$ cat src/rtl/voting_machine_n_pkg.sv
`default_nettype none
// +------------------------------------------------------------------+
// | voting_pkg                                                       |
// | Controller state type and saturating-increment helper.           |
// | Rev 1.0                                                          |
// +------------------------------------------------------------------+
package voting_pkg;

  typedef enum logic [1:0] {
    IDLE   = 2'd0,
    VOTE   = 2'd1,
    HOLD   = 2'd2,
    FINISH = 2'd3
  } state_t;

  // Increment a counter of the given width (<=32 bits), sticking at all-ones.
  function automatic logic [31:0] sat_inc(input logic [31:0] value, input int unsigned width);
    logic [32:0] w_limit;
    w_limit = (33'd1 << width) - 33'd1;
    if ({1'b0, value} >= w_limit) return value;
    return value + 32'd1;
  endfunction

endpackage
`default_nettype wire

$ cat src/rtl/voting_machine_n_if.sv
`default_nettype none
// +------------------------------------------------------------------+
// | voting_machine_n_if                                              |
// | Button/result bus of voting_machine_n (VM_AUDIT_EN adds counts). |
// | Rev 1.0                                                          |
// +------------------------------------------------------------------+
interface voting_machine_n_if #(
  parameter int NUM_CAND = 4,
  parameter int CNT_W    = 16
);
  localparam int IDX_W = $clog2(NUM_CAND);

  logic [NUM_CAND-1:0]       i_cand;
  logic                      i_voting_over;
  logic [NUM_CAND*CNT_W-1:0] o_count;
  logic [IDX_W-1:0]          o_winner;
  logic                      o_tie;
  logic                      o_valid;
  logic                      o_vote_ack;
  logic                      o_vote_rej;
  logic                      o_busy;
`ifdef VM_AUDIT_EN
  logic [CNT_W+3:0]          o_total;
  logic [CNT_W-1:0]          o_rejected;
`endif

`ifdef VM_AUDIT_EN
  modport slave  (input  i_cand, i_voting_over,
                  output o_count, o_winner, o_tie, o_valid, o_vote_ack, o_vote_rej, o_busy,
                         o_total, o_rejected);
  modport master (output i_cand, i_voting_over,
                  input  o_count, o_winner, o_tie, o_valid, o_vote_ack, o_vote_rej, o_busy,
                         o_total, o_rejected);
`else
  modport slave  (input  i_cand, i_voting_over,
                  output o_count, o_winner, o_tie, o_valid, o_vote_ack, o_vote_rej, o_busy);
  modport master (output i_cand, i_voting_over,
                  input  o_count, o_winner, o_tie, o_valid, o_vote_ack, o_vote_rej, o_busy);
`endif

endinterface
`default_nettype wire

$ cat src/rtl/voting_machine_n_argmax.sv
`default_nettype none
// +------------------------------------------------------------------+
// | vm_argmax                                                        |
// | Combinational argmax/tie over a flattened tally bus.             |
// | Rev 1.0                                                          |
// +------------------------------------------------------------------+
module vm_argmax #(
  parameter int NUM_CAND = 4,
  parameter int CNT_W    = 16
) (
  input  wire logic [NUM_CAND*CNT_W-1:0]   i_tally,
  output logic      [$clog2(NUM_CAND)-1:0] o_idx,
  output logic                             o_tie
);
  localparam int IDX_W = $clog2(NUM_CAND);

  logic [CNT_W-1:0] w_max;
  logic [4:0]       w_hits;

  always_comb begin
    w_max  = '0;
    o_idx  = '0;
    w_hits = '0;
    // Strict greater-than keeps the lowest index on equal tallies.
    for (int k = 0; k < NUM_CAND; k++) begin
      if (i_tally[k*CNT_W +: CNT_W] > w_max) begin
        w_max = i_tally[k*CNT_W +: CNT_W];
        o_idx = IDX_W'(k);
      end
    end
    for (int k = 0; k < NUM_CAND; k++) begin
      if (i_tally[k*CNT_W +: CNT_W] == w_max) w_hits = w_hits + 5'd1;
    end
    o_tie = (w_hits > 5'd1);
  end

endmodule
`default_nettype wire

$ cat src/rtl/voting_machine_n.sv
`default_nettype none
// +------------------------------------------------------------------+
// | voting_machine_n                                                 |
// | N-candidate falling-edge vote counter with lockout and results.  |
// | Optional VM_AUDIT_EN: total/rejected audit counters.             |
// | Rev 1.0                                                          |
// +------------------------------------------------------------------+
module voting_machine_n
  import voting_pkg::*;
#(
  parameter int NUM_CAND    = 4,
  parameter int CNT_W       = 16,
  parameter int HOLD_CYCLES = 15
) (
  input wire logic         clk,
  input wire logic         rst,
  voting_machine_n_if.slave bus
);
  localparam int IDX_W = $clog2(NUM_CAND);
  localparam int HC_W  = $clog2(HOLD_CYCLES + 1);
  localparam logic [HC_W-1:0] c_hold_last = HC_W'(HOLD_CYCLES - 1);

  state_t                    r_state, w_next_state;
  logic [NUM_CAND-1:0]       r_prev, w_fall;
  logic [CNT_W-1:0]          r_tally [NUM_CAND];
  logic [NUM_CAND*CNT_W-1:0] w_tally_flat;
  logic [HC_W-1:0]           r_hold_cnt;
  logic                      w_any_edge, w_one_edge, w_take, w_enter_finish;
  logic [IDX_W-1:0]          w_edge_idx, w_max_idx;
  logic                      w_max_tie;
`ifdef VM_AUDIT_EN
  logic [CNT_W+3:0]          r_total;
  logic [CNT_W-1:0]          r_rejected;
`endif

  assign w_fall         = r_prev & ~bus.i_cand;
  assign w_any_edge     = |w_fall;
  assign w_one_edge     = w_any_edge && ((w_fall & (w_fall - NUM_CAND'(1))) == '0);
  assign w_take         = (r_state == VOTE) && !bus.i_voting_over && w_any_edge;
  assign w_enter_finish = (w_next_state == FINISH) && (r_state != FINISH);

  always_comb begin
    w_edge_idx = '0;
    for (int k = 0; k < NUM_CAND; k++) begin
      if (w_fall[k]) w_edge_idx = IDX_W'(k);
    end
  end

  for (genvar k = 0; k < NUM_CAND; k++) begin : g_pack
    assign w_tally_flat[k*CNT_W +: CNT_W] = r_tally[k];
  end

  always_ff @(posedge clk) begin
    if (rst) begin
      r_state    <= IDLE;
      r_hold_cnt <= '0;
    end else begin
      r_state    <= w_next_state;
      r_hold_cnt <= (r_state == HOLD) ? r_hold_cnt + HC_W'(1) : '0;
    end
  end

  always_comb begin
    w_next_state = r_state;
    case (r_state)
      IDLE:    w_next_state = VOTE;
      VOTE:    if (bus.i_voting_over)            w_next_state = FINISH;
               else if (w_any_edge)              w_next_state = HOLD;
      HOLD:    if (bus.i_voting_over)            w_next_state = FINISH;
               else if (r_hold_cnt == c_hold_last) w_next_state = VOTE;
      FINISH:  if (!bus.i_voting_over)           w_next_state = IDLE;
      default: w_next_state = IDLE;
    endcase
  end

  always_comb begin
    bus.o_busy = (r_state == HOLD);
  end

  // Tallies persist across FINISH/IDLE; only rst clears them.
  always_ff @(posedge clk) begin
    if (rst) begin
      r_prev         <= '0;
      bus.o_vote_ack <= 1'b0;
      bus.o_vote_rej <= 1'b0;
      for (int k = 0; k < NUM_CAND; k++) r_tally[k] <= '0;
`ifdef VM_AUDIT_EN
      r_total        <= '0;
      r_rejected     <= '0;
`endif
    end else begin
      r_prev         <= bus.i_cand;
      bus.o_vote_ack <= w_take && w_one_edge;
      bus.o_vote_rej <= w_take && !w_one_edge;
      if (w_take && w_one_edge) begin
        r_tally[w_edge_idx] <= CNT_W'(sat_inc(32'(r_tally[w_edge_idx]), CNT_W));
`ifdef VM_AUDIT_EN
        r_total <= (CNT_W+4)'(sat_inc(32'(r_total), CNT_W + 4));
`endif
      end
`ifdef VM_AUDIT_EN
      if (w_take && !w_one_edge) r_rejected <= CNT_W'(sat_inc(32'(r_rejected), CNT_W));
`endif
    end
  end

  vm_argmax #(
    .NUM_CAND (NUM_CAND),
    .CNT_W    (CNT_W)
  ) u_argmax (
    .i_tally (bus.o_count),
    .o_idx   (w_max_idx),
    .o_tie   (w_max_tie)
  );

  // Winner is derived from the snapshot one cycle after it is taken.
  always_ff @(posedge clk) begin
    if (rst) begin
      bus.o_count    <= '0;
      bus.o_winner   <= '0;
      bus.o_tie      <= 1'b0;
      bus.o_valid    <= 1'b0;
`ifdef VM_AUDIT_EN
      bus.o_total    <= '0;
      bus.o_rejected <= '0;
`endif
    end else begin
      if (w_enter_finish) begin
        bus.o_count    <= w_tally_flat;
`ifdef VM_AUDIT_EN
        bus.o_total    <= r_total;
        bus.o_rejected <= r_rejected;
`endif
      end
      if (r_state == FINISH) begin
        bus.o_winner <= w_max_idx;
        bus.o_tie    <= w_max_tie;
      end
      bus.o_valid <= (r_state == FINISH) && (w_next_state == FINISH);
    end
  end

endmodule
`default_nettype wire

$ cat src/flat_wrapper.sv
// flat-port wrapper written by rule: the top's interface ports become plain ports
module voting_machine_n_flat import voting_pkg::*;
#(
  parameter int NUM_CAND    = 4,
  parameter int CNT_W       = 16,
  parameter int HOLD_CYCLES = 15
)
  (clk, rst, bus_i_cand, bus_i_voting_over, bus_o_count, bus_o_winner, bus_o_tie, bus_o_valid, bus_o_vote_ack, bus_o_vote_rej, bus_o_busy);
  voting_machine_n_if #(.NUM_CAND(NUM_CAND), .CNT_W(CNT_W)) bus_i ();
  input wire logic clk;
  input wire logic rst;
  input wire logic [$bits(bus_i.i_cand)-1:0] bus_i_cand;
  input wire logic [$bits(bus_i.i_voting_over)-1:0] bus_i_voting_over;
  output wire logic [$bits(bus_i.o_count)-1:0] bus_o_count;
  output wire logic [$bits(bus_i.o_winner)-1:0] bus_o_winner;
  output wire logic [$bits(bus_i.o_tie)-1:0] bus_o_tie;
  output wire logic [$bits(bus_i.o_valid)-1:0] bus_o_valid;
  output wire logic [$bits(bus_i.o_vote_ack)-1:0] bus_o_vote_ack;
  output wire logic [$bits(bus_i.o_vote_rej)-1:0] bus_o_vote_rej;
  output wire logic [$bits(bus_i.o_busy)-1:0] bus_o_busy;
  assign bus_i.i_cand = bus_i_cand;
  assign bus_i.i_voting_over = bus_i_voting_over;
  assign bus_o_count = bus_i.o_count;
  assign bus_o_winner = bus_i.o_winner;
  assign bus_o_tie = bus_i.o_tie;
  assign bus_o_valid = bus_i.o_valid;
  assign bus_o_vote_ack = bus_i.o_vote_ack;
  assign bus_o_vote_rej = bus_i.o_vote_rej;
  assign bus_o_busy = bus_i.o_busy;
  voting_machine_n #(.NUM_CAND(NUM_CAND), .CNT_W(CNT_W), .HOLD_CYCLES(HOLD_CYCLES)) u_core (.clk(clk), .rst(rst), .bus(bus_i));
endmodule
$ cat config.mk
export PLATFORM = asap7
export DESIGN_NAME = voting_machine_n_flat
export DESIGN_NICKNAME = d
export VERILOG_FILES = /design/src/rtl/voting_machine_n_pkg.sv /design/src/rtl/voting_machine_n_if.sv /design/src/rtl/voting_machine_n_argmax.sv /design/src/rtl/voting_machine_n.sv /design/src/flat_wrapper.sv
export SDC_FILE = /design/constraint.sdc
export NUM_CORES = 1
export LEC_CHECK = 0
export ABC_CLOCK_PERIOD_IN_PS = 3360
export BUFFER_PORTS_ARGS = -buffer_cell BUFx4_ASAP7_75t_R
export CAP_MARGIN = 20
export CORE_ASPECT_RATIO = 0.6
export CORE_MARGIN = 2
export CORE_UTILIZATION = 43
export CORNER = WC
export CTS_BUF_LIST = BUFx4_ASAP7_75t_R BUFx8_ASAP7_75t_R
export DETAILED_ROUTE_END_ITERATION = 10
export MAX_ROUTING_LAYER = M5
export PLACE_DENSITY = 0.63
export RECOVER_POWER = 25
export SYNTH_ARGS = -nofsm -noshare
export SYNTH_HDL_FRONTEND = slang
export SYNTH_SLANG_ARGS = --single-unit
$ cat constraint.sdc
# times in ps, capacitances in fF
create_clock -name clk -period 3360 [get_ports clk]
set_input_delay 0 -clock clk [delete_from_list [all_inputs] [get_ports clk]]
set_output_delay 0 -clock clk [all_outputs]
set_load 10 [all_outputs]
Yosys cells after proc, flatten, opt, wreduce, memory -nomap -nowiden
Memory sizes are Yosys's and may differ from the RTL's. A register that Yosys moved wholly into a read port is not among the register bits. Cells that the tools add are included. W data, S select, Z words.

Logic and storage cells: 84. Bits of input ports: 7. Bits in writable memories: 64. Register bits after elaboration: 16. Output and inout bits: 71. Memories kept: 1.

Memories: u_core.r_tally (words 4, bits a word 16, read ports 5, clocked after memory_dff 4, wr ports 4, line voting_machine_n.sv:25) `logic [CNT_W-1:0] r_tally [NUM_CAND];`.

Bitwise gates (word level): 4. Multiplexer cells: 35. Add/sub/neg operators: 6. Magnitude comparators: 6. Eq/ne operators: 10. Reductions and logical operators: 14.

Operators by type and width (number): $mux W16 (9); $eq A16 B16 Y1 (4); $gt A16 B16 Y1 (3); $mux W2 (10); $add A16 B1 Y16 const B (1); $ge A16 B16 Y1 const B (1); $gt A16 B1 Y1 const B (1); $reduce_or A16 Y1 (1); $add A5 B1 Y5 const B (3); $mux W5 (3); $mux W1 (12); $and A4 B4 Y4 (2); $pmux W2 S4 (1); $logic_and A1 B1 Y1 (7); $eq A2 B2 Y1 const B (3); $gt A5 B1 Y1 const B (1); $add A4 B1 Y4 const B (1); $eq A4 B4 Y1 const B (1); $logic_not A4 Y1 (1); $not A4 Y4 (1); $reduce_or A4 Y1 (1); $sub A4 B1 Y4 const B (1); $eq A2 B1 Y1 const B (1); $logic_not A1 Y1 (2); other kinds (4) (4).

Longest topological paths before layout
Gate-level depths: netlist (run 1).

Depth after elaboration: 17. Mapped depth: 28. Gate-level depth less buffers: 21.

By module
A second synthesis (run 1) with hierarchy kept.

Cell total of the unflattened synthesis: 1573. Area total of the unflattened synthesis: 185.633 um^2.

By module, submodules not included: voting_machine_n (times used 1, area each 110.852 um^2, cells each 864); vm_argmax (times used 1, area each 74.781 um^2, cells each 709).

Worst setup path after synthesis (run 1)
Ideal clock, no wire load.

Path type: register -> register. Start point: register, netlist name u_core.bus.o_count[26]. End point: register, netlist name u_core.bus.o_tie. Arrival time: 1404.3 ps. Stages on the path, launching flop included: 26. Data required time: 3332.7 ps. Setup slack: 1928.4 ps. Library setup time: 27.3 ps. Path buffers: 4. Cell sequence: DFFHQNx1 -> INVx1 -> AO22x1 -> AO32x1 -> AOI22x1 -> BUFx2 -> OA211x2 -> AOI21x1 -> XNOR2x2 -> OR5x1 -> OA21x2 -> AO22x1 -> AO221x1 -> BUFx3 -> OA211x2 -> OR4x1 -> AOI221x1 -> BUFx6f -> AOI211x1 -> OAI21x1 -> AND5x1 -> AND4x1 -> AND5x1 -> AND5x1 -> OA211x2 -> BUFx3.

Cells in the longest elaborated chain, start to end: 15. Elaborated cells on any way between the ends: 18. Classes of those cells: 3 x add/sub; 4 x order compare; 4 x eq/ne; 7 x mux.

Ends and longest elaborated chain: $gt A16 B16 Y1 (line voting_machine_n_argmax.sv:26) `if (i_tally[k*CNT_W +: CNT_W] > w_max) begin`; $mux W16 (line voting_machine_n_argmax.sv:26); $gt A16 B16 Y1 (line voting_machine_n_argmax.sv:26); $mux W16 (line voting_machine_n_argmax.sv:26); $gt A16 B16 Y1 (line voting_machine_n_argmax.sv:26); $mux W16 (line voting_machine_n_argmax.sv:26); $eq A16 B16 Y1 (line voting_machine_n_argmax.sv:32) `if (i_tally[k*CNT_W +: CNT_W] == w_max) w_hits = w_hits + 5'd1;`; $mux W1 (line voting_machine_n_argmax.sv:32); $add A5 B1 Y5 (line voting_machine_n_argmax.sv:32); $mux W5 (line voting_machine_n_argmax.sv:32); $add A5 B1 Y5 (line voting_machine_n_argmax.sv:32); $mux W5 (line voting_machine_n_argmax.sv:32); $add A5 B1 Y5 (line voting_machine_n_argmax.sv:32); $mux W5 * (line voting_machine_n_argmax.sv:32); $gt A5 B1 Y1 * (line voting_machine_n_argmax.sv:34) `o_tie = (w_hits > 5'd1);`.

Mark *: on every way between the ends. The rest lies on a longest branch, timed or not. A chain may end at the register's enable or synchronous reset.

Final worst setup path (run 1)
Start point: register, netlist name u_core.bus.o_count[29]. End point: register, netlist name u_core.bus.o_tie.

Cells in the longest elaborated chain, start to end: 15. Elaborated cells on any way between the ends: 18. Classes of those cells: 3 x add/sub; 4 x order compare; 4 x eq/ne; 7 x mux.

Ends and longest elaborated chain (line): $gt A16 B16 Y1 (voting_machine_n_argmax.sv:26); $mux W16 (voting_machine_n_argmax.sv:26); $gt A16 B16 Y1 (voting_machine_n_argmax.sv:26); $mux W16 (voting_machine_n_argmax.sv:26); $gt A16 B16 Y1 (voting_machine_n_argmax.sv:26); $mux W16 (voting_machine_n_argmax.sv:26); $eq A16 B16 Y1 (voting_machine_n_argmax.sv:32); $mux W1 (voting_machine_n_argmax.sv:32); $add A5 B1 Y5 (voting_machine_n_argmax.sv:32); $mux W5 (voting_machine_n_argmax.sv:32); $add A5 B1 Y5 (voting_machine_n_argmax.sv:32); $mux W5 (voting_machine_n_argmax.sv:32); $add A5 B1 Y5 (voting_machine_n_argmax.sv:32); $mux W5 * (voting_machine_n_argmax.sv:32); $gt A5 B1 Y1 * (voting_machine_n_argmax.sv:34).

Marks and branches as above.

==> results of run 1 <==
-- how the worst max path moves through the flow --
stage | start | endpoint | slack, ps | depth (start not counted)
floorplan | u_core.bus.o_count[26] | u_core.bus.o_tie | 1928 | 25
global placement | u_core.bus.o_count[30] | u_core.bus.o_tie | 1690 | 22
detailed placement | u_core.bus.o_count[30] | u_core.bus.o_tie | 1663 | 22
CTS | u_core.bus.o_count[30] | u_core.bus.o_tie | 1660 | 22
global route | u_core.bus.o_count[29] | u_core.bus.o_tie | 1560 | 22
finish | u_core.bus.o_count[29] | u_core.bus.o_tie | 1571 | 22
-- placed cells by master (no fill, tap or decap), types with 12 or more instances in the layout --
cell type / Yosys / final
AND4x1: 22 / 22
BUFx8: 0 / 18
OR3x1: 62 / 62
OA21x2: 41 / 41
OAI21x1: 55 / 55
AOI21x1: 27 / 27
AO221x1: 41 / 41
INVx1: 142 / 153
DFFHQNx1: 144 / 144
NAND2x1: 75 / 75
OAI22x1: 34 / 34
BUFx4: 0 / 44
AO21x1: 143 / 143
OR2x2: 29 / 29
XOR2x2: 14 / 14
XNOR2x2: 33 / 33
AOI211x1: 13 / 13
NOR2x1: 21 / 21
BUFx2: 153 / 67
AO22x1: 40 / 40
AND2x2: 68 / 68
AND3x1: 34 / 34
OR4x1: 12 / 12
AO32x1: 24 / 24
OA211x2: 97 / 97
OA22x2: 21 / 21
-- state kept, by name, indices dropped and copies added (netlist names) --
name and cells:
u_core.r_tally 64, u_core.bus.o_count 64, u_core.r_state 2, u_core.r_prev 4, u_core.bus.o_valid 1, u_core.bus.o_vote_rej 1
u_core.bus.o_vote_ack 1, u_core.r_hold_cnt 4, u_core.bus.o_tie 1, u_core.bus.o_winner 2
-- final cells by class --
cell class / count / area (um^2)
Inverter: 159 / 7.06
Timing Repair Buffer: 111 / 9.37
Fill cell: 2081 / 221
Clock buffer: 18 / 3.15
Sequential cell: 144 / 42.0
Tap cell: 143 / 4.17
Clock inverter: 13 / 2.08
Multi-Input combinational cell: 984 / 112
-- layer usage --
layer  global-route usage  vias up  share of wire
M7                      -        -              0
M6                      -        0              0
M5                 0.0165        0          0.016
M4                 0.0763      137           0.20
M3                  0.187     1749           0.38
M2                  0.312     8286           0.40
M1                      -     5180              -
-- cells by family (layout without fill, tap and decap cells) --
group,Yosys count,in the layout,share of synthesized area
compound gates,583,583,0.404
fa+ha+maj,3,3,0.00224
xor+xnor,50,50,0.0459
buf+inv,342,301,0.123
flops,144,144,0.239
simple gates,348,348,0.185
-- cell usage after synthesis, types with 12 or more instances --
library cell    n  share of area
OA211x2        97          0.064
INVx2          12         0.0040
BUFx3          19         0.0095
AO21x1        143          0.071
OAI21x1        55          0.037
INVx1         142          0.035
OA22x2         21          0.017
XOR2x2         14          0.013
AOI211x1       13          0.013
BUFx2         153          0.064
NOR2x1         21          0.010
XNOR2x2        33          0.030
OR3x1          62          0.031
AO221x1        41          0.034
AND2x2         68          0.034
AOI21x1        27          0.018
OR4x1          12         0.0070
OAI22x1        34          0.028
NAND2x1        75          0.037
DFFHQNx1      144           0.24
AO22x1         40          0.030
AND4x1         22          0.013
OR2x2          29          0.014
OA21x2         41          0.024
AO32x1         24          0.016
AND3x1         34          0.017
-- critical path, cell delays in order (launching register included) --
cell and delay, ps:
DFFHQNx1 143, INVx1 90, AO22x1 62, AO222x2 68
AO22x1 65, AO21x2 109, AO21x1 80, XNOR2x2 56
AND5x1 92, AND2x2 69, AO22x1 49, AOI221x1 72
AO32x1 84, AO32x1 53, AO31x2 59, BUFx2 99
AO21x1 105, NAND2x1 90, AO221x1 62, AND5x1 61
AND5x1 62, AND5x1 64, OA211x2 41
-- metrics by stage --
| stage | util | area [um^2] |
|---|---|---|
| after global routing | 0.449 | 180 |
| after floorplan | - | 176 |
| after CTS | 0.452 | 181 |
| after global placement | 0.436 | 175 |
| final | 0.449 | 180 |
| after detailed placement | 0.436 | 175 |
-- repair_timing --
item | 4_1_cts | 5_1_grt
resized for setup | 0 | 0
hold buffers | 14 | 1
hold endpoints to repair | 16 | 1
-- power by group through the flow --
| stage | Sequential, mW | Clock (mW) | Combinational (mW) |
|---|---|---|---|
| 4_1_cts | 0.0486 | 0.0336 | 0.151 |
| 5_1_grt | 0.0488 | 0.0350 | 0.157 |
| 3_5_place_dp | 0.0500 | 0 | 0.150 |
| 2_1_floorplan | 0.0466 | 0 | 0.137 |
| 3_3_place_gp | 0.0501 | 0 | 0.150 |
| 6_report | 0.0489 | 0.0337 | 0.155 |
==> impl_results.md, run 1 <==
* Tightest Hold Check Type: in2reg
* Top_reg_cell synth: DFFHQNx1
* Status: finished clean
* Vias in the first global route at 12.7k
* Required @ worst endpoint at 3432 ps
* Hold Slack at 19.8 ps
* Avg Inst Size Synth at 0.119 um^2
* Vias at 15.4k
* Reg power frac at 0.206
* Asr flop ratio synth at 0
* Worst r2r path cells at 22
* Skew final at 7.79 ps
* RSZ-0062 raised after global routing: no
* Hold depth at 3
* Synthesized Nets at 1477
* Area grow syn2layout at 2.39%
* Fin crit share at 0.532
* Setup_tns at 0 ps
* Critical R2R Launch: u_core.bus.o_count[29]
* PortBufs at 77
* Final min period at 1789 ps
* Final wirelength at 6.12 mm
* Worst Tran Pin Value at 317 ps
* DRC errors left at 0
* R2R setup slack at 1571 ps
* FMAX at 559 MHz
* Clock Sinks at 144
* Register area share after synthesis at 0.239
* Critical path launch point type: flip-flop
* Antenna cells at 0
* Antenna Nets Post-Route at 0
* Final setup violation count at 0
* Row Count at 57
* Num CTS Buffers at 17
* Rel. slew slack at 0.00879
* GP Congestion at 0.794
* Max Buffers Root-to-Sink at 2
* Syn. warnings at 1
* Largest net degree at the start of global routing at 63
* M2 wire length at 2.43 mm
* All-Layer GR Usage at 0.156
* Iter 0 DRT Violations at 532
* DIE AREA at 591 um^2
* Post-Layout Cell Count at 1572
* Leakage at 2210 nW
* #FFs+latches synth at 144
* H-tree depth at 4
* Setup bufs post-CTS at 0
* DP Worst Slack at 1663 ps
* IR Drop Worst-Case VDD at 0.000441 V
* CP Data Arrival Time at 1861 ps
* Clock latency on the worst-skew pair at 96 ps
* PD cells at 1320 nW/um^2
* Sw Share at 0.465
* Worst reg2reg endpoint: u_core.bus.o_tie
* DP HPWL at 4.69 mm
* Total power at 0.237 mW
* P_sw at 0.110 mW
* Total gr overflow at 0
* Clk slew on worst S/H paths at 26 ps
* M3 WL at 2.35 mm
* DR pass1 iterations at 4
* Kind of critical path: reg2reg
* Die Y at 19.7 um
* CORE AREA at 401 um^2
* Int Power at 0.125 mW
* Global-route wire length before repair at 8.52 mm
* Initial Util at 0.438
* Io pins at 78
* Post-Place Cells at 1526
* Hold path endpoint: u_core.bus.o_valid
* Routed length on M4 at 1.24 mm
* Clock group share of total power at 0.142
* Min-delay src: bus_i_voting_over
* Share of layout cells above drive strength 1 at 0.339
* Worst Slack Setup Final at 1571 ps
* Max_cap viols at 0
* Routed len/inst at 3.89 um
* CTS tree: built
* Worst Path Max Fanout at 31
* Final Hold Violating Endpoints at 0
* Unique masters post-synth at 47
* Clk Tree Root Cell: BUFx8
* Mapped cell area at 176 um^2
* Nets at 1424
* Count of final max-slew check failures at 0
* Combinational Power Share at 0.652
* Cells after synthesis at 1470
* Die width at 30.1 um
* Vias/cell at 9.77
* CP endpoint kind: flip-flop
(Power assumes the default switching activity.)
==> inputs of run 2 (changes only) <==
ABC_AREA = 1   (was unset)
ABC_CLOCK_PERIOD_IN_PS = 1750   (was 3360)
clock period = 1750 ps   (was 3360 ps; I/O delays follow)
==> impl_results.md, run 2 <==
* Status: finished, violations left
* Failing checks: max-slew violations
* PD cells at 3440 nW/um^2
* Worst Path Max Fanout at 28
* Final setup violation count at 0
* Count of final max-slew check failures at 34
* Post-Place Cells at 1712
* Clock latency on the worst-skew pair at 95 ps
* Num CTS Buffers at 17
* GP Congestion at 0.695
* Final wirelength at 4.96 mm
* Sum of buffers and inverters on the critical path at 6
* Antenna cells at 0
* Max Buffers Root-to-Sink at 2
* Top_reg_cell synth: DFFHQNx1
* Global-route wire length before repair at 7.36 mm
* DRC errors left at 0
* FMAX at 599 MHz
* Skew final at 7.36 ps
* Total power at 0.659 mW
* #FFs+latches synth at 144
* CP Data Arrival Time at 1758 ps
* Max incr delay on CP at 108 ps
* Max_cap viols at 0
* DIE AREA at 620 um^2
* H-tree depth at 4
* Initial Util at 0.436
* Clk slew on worst S/H paths at 26 ps
* Setup_tns at 0 ps
* Main area contributors after synthesis: DFFHQNx1 23%, AOI21x1 14%, NAND2x1 10%, NOR2x1 8.9%, OAI21x1 7.1%
* Crit path max-delay cell type: DFFHQNx1
* Post-Layout Cell Count at 1759
* Nets at 1607
* Yosys top cell area share at 0.226
* Share of layout cells above drive strength 1 at 0.186
* Avg Inst Size Synth at 0.114 um^2
* CTS tree: built
* Clock Sinks at 144
* Top-count cell post-synth: AOI21x1
* Top flop regs: u_core.bus.o_count x64, u_core.r_tally x64
* Register area share after synthesis at 0.226
* Fin crit share at 0.953
* Total gr overflow at 0
* Synth top cells by count: 218 x AOI21x1, 212 x NAND2x1, 189 x NOR2x1
* PortBufs at 77
* Synthesized Nets at 1633
* Most frequent cells in the layout: 218 x AOI21x1, 212 x NAND2x1, 189 x NOR2x1, 187 x INVx1, 144 x DFFHQNx1
* Io pins at 78
* Asr flop ratio synth at 0
* DR pass1 iterations at 4
* DP HPWL at 3.91 mm
* Most common cell after layout, fill and taps aside: AOI21x1
* CP dominant cell by count: NAND2x1
* Cells after synthesis at 1626
* Unique masters post-synth at 33
* All-Layer GR Usage at 0.123
* Tightest Hold Check Type: in2reg
* Yosys top cell by area: DFFHQNx1
* Rel. slew slack at -0.0703
* Final min period at 1668 ps
* Vias at 14.2k
* Die width at 30.8 um
* Row Count at 59
* Vias/cell at 8.08
* Routed len/inst at 2.82 um
* IR Drop Worst-Case VDD at 0.00146 V
* Area grow syn2layout at 3.11%
* Mapped cell area at 186 um^2
* RSZ-0062 raised after global routing: no
* Syn. warnings at 1
* Worst Tran Pin Value at 342 ps
* Final Hold Violating Endpoints at 0
* Iter 0 DRT Violations at 330
* Largest net degree at the start of global routing at 84
* Clk Tree Root Cell: BUFx8
* CORE AREA at 426 um^2
* CP endpoint kind: flip-flop
* Kind of critical path: reg2reg
* R2R setup slack at 82 ps
* Vias in the first global route at 12.3k
* Leakage at 2130 nW
* Die Y at 20.1 um
* Worst Slack Setup Final at 81.8 ps
* Critical path launch point type: flip-flop
* Antenna Nets Post-Route at 0
* DP Worst Slack at 151 ps
* Largest delay share family, worst path: simple AND/OR/NAND/NOR gates
* Required @ worst endpoint at 1840 ps
## run 2: cell types whose count changed after synthesis, moves of 40 or more
cell / delta
AOI21x1: +191
NOR2x1: +168
NAND2x1: +137
NAND3x1: +76
AO21x1: -73
OAI21x1: +58
OR3x1: -54
AO221x1: -40
## run 2: final timing paths
| kind | depth (start not counted) | endpoint | startpoint |
|---|---|---|---|
| worst max-delay path | 36 | u_core.bus.o_tie | u_core.bus.o_count[25] |
| worst min-delay path | 4 | u_core.r_state[1] | rst |
| worst max register to register | 36 | u_core.bus.o_tie | u_core.bus.o_count[25] |
| worst min register to register | 1 | u_core.r_tally[2][14] | u_core.r_tally[2][14] |
## run 2: worst min-delay path, stage by stage
cell	delay, ps
BUFx2	19
BUFx4	38
BUFx2	40
NOR2x1	21
## run 2: final cells by class
cell class	count	area [um^2]
Tap cell	148	4.32
Sequential cell	144	42.0
Timing Repair Buffer	114	9.80
Clock buffer	18	3.08
Multi-Input combinational cell	1129	122
Inverter	194	8.60
Fill cell	2204	234
Clock inverter	12	1.28
## run 2: logic make-up (layout without fill, tap and decap cells)
logic type / Yosys count / after routing / synth area share
adder cells (fa/ha/maj): 1 / 1 / 0.000706
buffers and inverters: 353 / 338 / 0.115
AND/OR/NAND/NOR: 564 / 564 / 0.304
flip-flops: 144 / 144 / 0.226
XOR/XNOR: 20 / 20 / 0.0173
AO/OA/AOI/OAI: 544 / 544 / 0.337
## run 2: layer usage
layer | vias up | wire length (um) | GRT usage
M7 | - | 0 | -
M6 | 0 | 0 | -
M5 | 0 | 89 | 0.0142
M4 | 73 | 582 | 0.0332
M3 | 936 | 2160 | 0.169
M2 | 7915 | 2120 | 0.244
M1 | 5282 | - | -
## run 2: stage by stage
step,hold slack (ps),util,area [um^2]
6_report,4.94,0.450,192
5_1_grt,0.969,0.450,192
4_1_cts,0.157,0.452,193
3_5_place_dp,43.6,0.439,187
3_3_place_gp,43.6,0.439,187
2_1_floorplan,3.91,-,186
## run 2: power breakdown
group | total, mW | switching (mW) | internal (mW)
combinational | 0.498 | 0.338 | 0.158
clock | 0.0622 | 0.0329 | 0.0293
sequential | 0.0988 | 0.0113 | 0.0870
total | 0.659 | 0.382 | 0.274
## run 2: timing repair
| item | in CTS | in global routing |
|---|---|---|
| hold buffers | 16 | 1 |
| hold endpoints to repair | 10 | 1 |
| resized for setup | 0 | 0 |
| setup buffers | 0 | 0 |
